**src/rtl/wb_trace_fifo_if.sv**
```systemverilog
// Writeback capture and trace drain signals for wb_trace_fifo.
// master drives writebacks and trace_ready; slave is the FIFO.
interface wb_trace_fifo_if #(
  parameter int unsigned SeqW = 16
) ();
  logic            wb_valid;
  logic [4:0]      wb_rd;
  logic [63:0]     wb_data;
  logic            trace_valid;
  logic            trace_ready;
  logic [4:0]      trace_rd;
  logic [63:0]     trace_data;
  logic [SeqW-1:0] trace_seq;

  modport master (
    output wb_valid, wb_rd, wb_data, trace_ready,
    input  trace_valid, trace_rd, trace_data, trace_seq
  );

  modport slave (
    input  wb_valid, wb_rd, wb_data, trace_ready,
    output trace_valid, trace_rd, trace_data, trace_seq
  );
endinterface

```
**src/rtl/wb_trace_fifo.sv**
```systemverilog
// First-word-fall-through FIFO recording register-file writebacks (rd, data, sequence number)
// for in-order retirement checking; drops and flags writes that arrive while full.
module wb_trace_fifo #(
  parameter int unsigned Depth    = 8,
  parameter int unsigned SeqW     = 16,
  parameter bit          FilterX0 = 1'b1
) (
  input  logic                  clk,
  input  logic                  reset,
  wb_trace_fifo_if.slave        bus,
  output logic [$clog2(Depth):0] count_o,
  output logic                  full_o,
  output logic                  overflow_o,
  output logic [15:0]           drop_count_o
);

  localparam int unsigned PtrW = $clog2(Depth);
  localparam int unsigned CntW = PtrW + 1;
  localparam logic [CntW-1:0] FullCnt = CntW'(Depth);

  logic [4:0]      rd_mem_q   [Depth];
  logic [63:0]     data_mem_q [Depth];
  logic [SeqW-1:0] seq_mem_q  [Depth];

  logic [PtrW-1:0] wr_ptr_q, wr_ptr_d;
  logic [PtrW-1:0] rd_ptr_q, rd_ptr_d;
  logic [CntW-1:0] count_q, count_d;
  logic [SeqW-1:0] seq_q, seq_d;
  logic            overflow_q, overflow_d;
  logic [15:0]     drop_cnt_q, drop_cnt_d;

  logic push_req, push, pop, drop, empty, full;

  always_comb begin
    empty    = (count_q == '0);
    full     = (count_q == FullCnt);
    push_req = bus.wb_valid && (!FilterX0 || (bus.wb_rd != 5'd0));
    pop      = !empty && bus.trace_ready;
    // A pop in the same cycle frees the slot, so a full FIFO still accepts.
    push     = push_req && (!full || pop);
    drop     = push_req && full && !pop;
  end

  always_comb begin
    wr_ptr_d   = wr_ptr_q;
    rd_ptr_d   = rd_ptr_q;
    count_d    = count_q;
    seq_d      = seq_q;
    overflow_d = overflow_q;
    drop_cnt_d = drop_cnt_q;

    if (push) wr_ptr_d = wr_ptr_q + 1'b1;
    if (pop)  rd_ptr_d = rd_ptr_q + 1'b1;

    unique case ({push, pop})
      2'b10:   count_d = count_q + 1'b1;
      2'b01:   count_d = count_q - 1'b1;
      default: count_d = count_q;
    endcase

    // Dropped writes still consume a sequence number so gaps expose them.
    if (push_req) seq_d = seq_q + 1'b1;

    if (drop) begin
      overflow_d = 1'b1;
      if (drop_cnt_q != 16'hFFFF) drop_cnt_d = drop_cnt_q + 16'd1;
    end
  end

  always_ff @(posedge clk) begin
    if (reset) begin
      wr_ptr_q   <= '0;
      rd_ptr_q   <= '0;
      count_q    <= '0;
      seq_q      <= '0;
      overflow_q <= 1'b0;
      drop_cnt_q <= '0;
    end else begin
      wr_ptr_q   <= wr_ptr_d;
      rd_ptr_q   <= rd_ptr_d;
      count_q    <= count_d;
      seq_q      <= seq_d;
      overflow_q <= overflow_d;
      drop_cnt_q <= drop_cnt_d;
    end
  end

  always_ff @(posedge clk) begin
    if (!reset && push) begin
      rd_mem_q[wr_ptr_q]   <= bus.wb_rd;
      data_mem_q[wr_ptr_q] <= bus.wb_data;
      seq_mem_q[wr_ptr_q]  <= seq_q;
    end
  end

  always_comb begin
    bus.trace_valid = !empty;
    bus.trace_rd    = empty ? '0 : rd_mem_q[rd_ptr_q];
    bus.trace_data  = empty ? '0 : data_mem_q[rd_ptr_q];
    bus.trace_seq   = empty ? '0 : seq_mem_q[rd_ptr_q];
    count_o         = count_q;
    full_o          = full;
    overflow_o      = overflow_q;
    drop_count_o    = drop_cnt_q;
  end

endmodule

```
**src/flat_wrapper.sv**
```systemverilog
// flat-port wrapper written by rule: the top's interface ports become plain ports
module wb_trace_fifo_flat 
#(
  parameter int unsigned Depth    = 8,
  parameter int unsigned SeqW     = 16,
  parameter bit          FilterX0 = 1'b1
)
  (clk, reset, count_o, full_o, overflow_o, drop_count_o, bus_wb_valid, bus_wb_rd, bus_wb_data, bus_trace_ready, bus_trace_valid, bus_trace_rd, bus_trace_data, bus_trace_seq);
  wb_trace_fifo_if #(.SeqW(SeqW)) bus_i ();
  input  logic clk;
  input  logic reset;
  output logic [$clog2(Depth):0] count_o;
  output logic full_o;
  output logic overflow_o;
  output logic [15:0] drop_count_o;
  input wire logic [$bits(bus_i.wb_valid)-1:0] bus_wb_valid;
  input wire logic [$bits(bus_i.wb_rd)-1:0] bus_wb_rd;
  input wire logic [$bits(bus_i.wb_data)-1:0] bus_wb_data;
  input wire logic [$bits(bus_i.trace_ready)-1:0] bus_trace_ready;
  output wire logic [$bits(bus_i.trace_valid)-1:0] bus_trace_valid;
  output wire logic [$bits(bus_i.trace_rd)-1:0] bus_trace_rd;
  output wire logic [$bits(bus_i.trace_data)-1:0] bus_trace_data;
  output wire logic [$bits(bus_i.trace_seq)-1:0] bus_trace_seq;
  assign bus_i.wb_valid = bus_wb_valid;
  assign bus_i.wb_rd = bus_wb_rd;
  assign bus_i.wb_data = bus_wb_data;
  assign bus_i.trace_ready = bus_trace_ready;
  assign bus_trace_valid = bus_i.trace_valid;
  assign bus_trace_rd = bus_i.trace_rd;
  assign bus_trace_data = bus_i.trace_data;
  assign bus_trace_seq = bus_i.trace_seq;
  wb_trace_fifo #(.Depth(Depth), .SeqW(SeqW), .FilterX0(FilterX0)) u_core (.clk(clk), .reset(reset), .bus(bus_i), .count_o(count_o), .full_o(full_o), .overflow_o(overflow_o), .drop_count_o(drop_count_o));
endmodule
```
**config.mk**
```make
export PLATFORM = ihp-sg13g2
export DESIGN_NAME = wb_trace_fifo_flat
export DESIGN_NICKNAME = d
export VERILOG_FILES = /design/src/rtl/wb_trace_fifo_if.sv /design/src/rtl/wb_trace_fifo.sv /design/src/flat_wrapper.sv
export SDC_FILE = /design/constraint.sdc
export NUM_CORES = 1
export LEC_CHECK = 0
export BUFFER_PORTS_ARGS = -buffer_cell sg13g2_buf_4
export CAP_MARGIN = 20
export CORE_ASPECT_RATIO = 0.7
export CORE_MARGIN = 20
export CORE_UTILIZATION = 60
export DETAILED_ROUTE_END_ITERATION = 10
export GPL_TIMING_DRIVEN = 1
export HOLD_SLACK_MARGIN = 0.1
export PLACE_DENSITY = 0.82
export SLEW_MARGIN = 20
export SYNTH_ARGS = -nofsm -noshare
export SYNTH_HDL_FRONTEND = slang
export SYNTH_SLANG_ARGS = --single-unit
```
**constraint.sdc**
```tcl
create_clock -name clk -period 1.6 [get_ports clk]
set_input_delay 0.24 -clock clk [delete_from_list [all_inputs] [get_ports clk]]
set_output_delay 0.24 -clock clk [all_outputs]
set_load 0.02 [all_outputs]
```
==> run summary <==
CP max stage delay -> 280 ps
P&R area growth vs syn -> 27.8%
Initial Utilization -> 60.8%
crit path max-delay cell type -> mux4_1
Synth area leaders -> dfrbpq_1, mux2_1, mux4_1, buf_16, buf_1
Via density -> 6.07
CP max FO -> 8
initial antenna violation count -> 0
reg-to-reg slack, setup -> 30 ps
Worst Path Required -> 1360 ps
CP endpoint kind -> output port
Leak -> 2.29 µW
chip height -> 312 µm
Syn Area/Cell -> 27.2 µm²
Overflow after GRT -> 0
Metal3 global-route usage -> 17.3%
final worst setup slack -> -106 ps
die width -> 428 µm
skew final -> 8.87 ps
dpl hpwl -> 82100 µm
Metal4 GRT Util -> 0.147%
post-synthesis sequential area ratio -> 56.3%
GRT Overall Usage -> 11.0%
drt drc -> 0
RR Endpoint -> u_core.data_mem_q[6][1]
Clock Tree Buf Depth -> 3
Yosys top cell area share -> 56.3%
failing checks -> fanout limit, setup timing
share of layout cells above drive strength 1 -> 19.7%
Peak Freq -> 586 MHz
Root Driver -> buf_16
CP Launch Type -> flip-flop
Setup Crit Path Kind -> flip-flop to output port
Filler cells -> 3339
drt total wl -> 118000 µm
# setup viols final -> 11
final instance area -> 80800 µm²
Power Total -> 50200 µW
GRT busiest layer -> Metal2
RSZ-0062 raised after global routing -> true
TAP cells -> 0
Mapped Area -> 63200 µm²
DR pass1 iterations -> 5
Slew Limit Fails -> 0
DRT antenna net count -> 0
Hold WC Path Type -> input port to flip-flop
crit path cell chain -> buf_16 > buf_16 > buf_8 > buf_16 > mux4_1 > nand2_2 > a21oi_2 > buf_8
wire length of the first global-routing pass -> 176000 µm
largest net degree at the start of global routing -> 17
Yosys top cell by area -> dfrbpq_1
CP dominant cell by count -> buf_16
row count -> 71
R2R cell count -> 9
Final Wtd Congestion -> 0.494
Metal2 capacity usage during global routing -> 27.7%
DP Area -> 71400 µm²
Placeable Area -> 104000 µm²
unique cell type count in the Yosys netlist -> 37
Primary FF master, synth -> dfrbpq_1
Max Cap Viol -> 0
cell count of the worst hold path -> 4
# nets final -> 3560
WP data arrival -> 1470 ps
Hold Startpoint -> bus_trace_ready
Power Dens Cells -> 621 nW/µm²
total die area -> 133000 µm²
CTS sink cnt -> 726
worst r2r src -> u_core.count_o[1]
DR vias -> 21191
Synth Instances -> 2320
status -> finished with violations
worst-margin pin slew -> 394 ps
Slew Limit Headroom -> 84.3%
WL/cell -> 33.9 µm
placed cells -> 3278
fin crit period -> 1710 ps
vias in the first global route -> 23153
TritonCTS Buffers -> 108
setup TNS -> -238 ps
final non-filler cell total -> 3491
Final Hold Fails -> 0
maximum vdd ir drop -> 0.0167 V
Endpoint, Worst Hold -> u_core.rd_ptr_q[2]
Initial DRC Count -> 962
H-Tree Depth -> 4
CTS tree -> done
top-count cell post-synth -> dfrbpq_1
ANT cells -> 0
top-level I/O count -> 181
Clock transition at path regs -> 30 ps
I/O Buffers -> 180
most frequent cells after synthesis -> dfrbpq_1, mux2_1, mux4_1, buf_1, a21oi_1
max-fanout violation count -> 1
period utilization -> 107%
latest clock arrival within the worst-skew pair -> 340 ps
Yosys reg bits -> 726
Warnings, synthesis -> 1
[per-stage QoR]
stage | hold slack (ps) | util (%) | worst slack [ps]
global placement | 302 | 68.6 | -226
finish | 223 | 77.7 | -106
CTS | 142 | 76.9 | -78.2
detailed placement | 309 | 68.6 | -249
floorplan | 285 | - | 190
global route | 183 | 77.7 | -226
[registers in the layout, summed over array words and instances (netlist names), 3 cells and up, named ones only]
signal and flops:
u_core.count_o 4, u_core.data_mem_q 512, u_core.drop_count_o 16, u_core.rd_mem_q 40
u_core.rd_ptr_q 3, u_core.seq_mem_q 128, u_core.seq_q 16, u_core.wr_ptr_q 3
[critical path, delay by kind of cell (launching register included)]
kind                   cells  cell delay (ps)
buffers and inverters      5              450
multiplexers               1              280
flip-flops                 1              200
AO/OA/AOI/OAI              1              110
AND/OR/NAND/NOR            1               80
[worst max path at each step]
stage	to	depth (start not counted)	start	slack (ps)
final	bus_trace_data[37]	8	flip-flop	-110
after global routing	bus_trace_data[37]	8	flip-flop	-230
after CTS	bus_trace_data[62]	8	u_core.count_o[0]	-80
after detailed placement	u_core.data_mem_q[7][37]	9	bus_wb_rd[3]	-250
after global placement	u_core.data_mem_q[7][40]	9	bus_wb_rd[3]	-230
after floorplan	u_core.data_mem_q[3][24]	11	u_core.count_o[1]	190
[power breakdown]
part | total, µW | internal (µW) | switching [µW]
clock network | 15600 | 10300 | 5370
registers | 27900 | 27200 | 749
logic | 6650 | 3860 | 2790
[layout make-up]
class / count / area [µm²] / area share, %
Clock buffer: 113 / 5130 / 6.35
Tie cell: 726 / 5270 / 6.52
Multi-Input combinational cell: 1307 / 23700 / 29.3
Sequential cell: 726 / 35600 / 44.1
Inverter: 12 / 68.9 / 0.0854
Clock inverter: 1 / 7.26 / 0.00899
Timing Repair Buffer: 606 / 11000 / 13.6
[repair_timing]
| item | in CTS | in global routing |
|---|---|---|
| hold endpoints to repair | 458 | 0 |
| hold buffers | 65 | 0 |
| pin swaps | 45 | 33 |
| resized for setup | 311 | 82 |
| endpoints found under the setup margin | 86 | 190 |
| setup buffers | 12 | 25 |
[layer usage]
metal   up-vias  wire (µm)  share of wire, %
Metal2    10101      66500                56
Metal3      365      49600                42
Metal1    10725          -                 -
Metal4        0       2170               1.8
Metal5        -          0                 0
[logic make-up (layout without fill, tap and decap cells)]
| group | count (synthesis) | after routing | share of synthesized area, % |
|---|---|---|---|
| muxes | 854 | 854 | 29.9 |
| DFF | 726 | 726 | 56.3 |
| and+or+nand+nor | 306 | 306 | 4.28 |
| buffers and inverters | 286 | 732 | 7.26 |
| AOI/OAI and AO/OA | 127 | 127 | 1.85 |
| xor gates and xnor gates | 20 | 20 | 0.459 |
| other | 1 | 726 | 0.0115 |
[cell usage in the layout, fill, tap and decap left out, types with 11 or more instances in the layout]
| cell | Yosys | final |
|---|---|---|
| tiehi | 1 | 726 |
| dfrbpq_1 | 726 | 719 |
| mux2_1 | 684 | 684 |
| buf_8 | 36 | 177 |
| mux4_1 | 170 | 170 |
| buf_16 | 48 | 166 |
| buf_4 | 9 | 142 |
| buf_1 | 154 | 117 |
| nand2b_1 | 90 | 89 |
| a21oi_2 | 1 | 85 |
| dlygate4sd3_1 | 0 | 65 |
| nand2_1 | 103 | 60 |
| buf_2 | 27 | 52 |
| nand2_2 | 0 | 43 |
| nor2_1 | 34 | 34 |
| a21oi_1 | 105 | 21 |
| o21ai_1 | 18 | 18 |
| nand4_1 | 16 | 16 |
| xnor2_1 | 13 | 13 |
| or3_1 | 11 | 11 |
No activity file was read; power rests on OpenSTA's default activity.
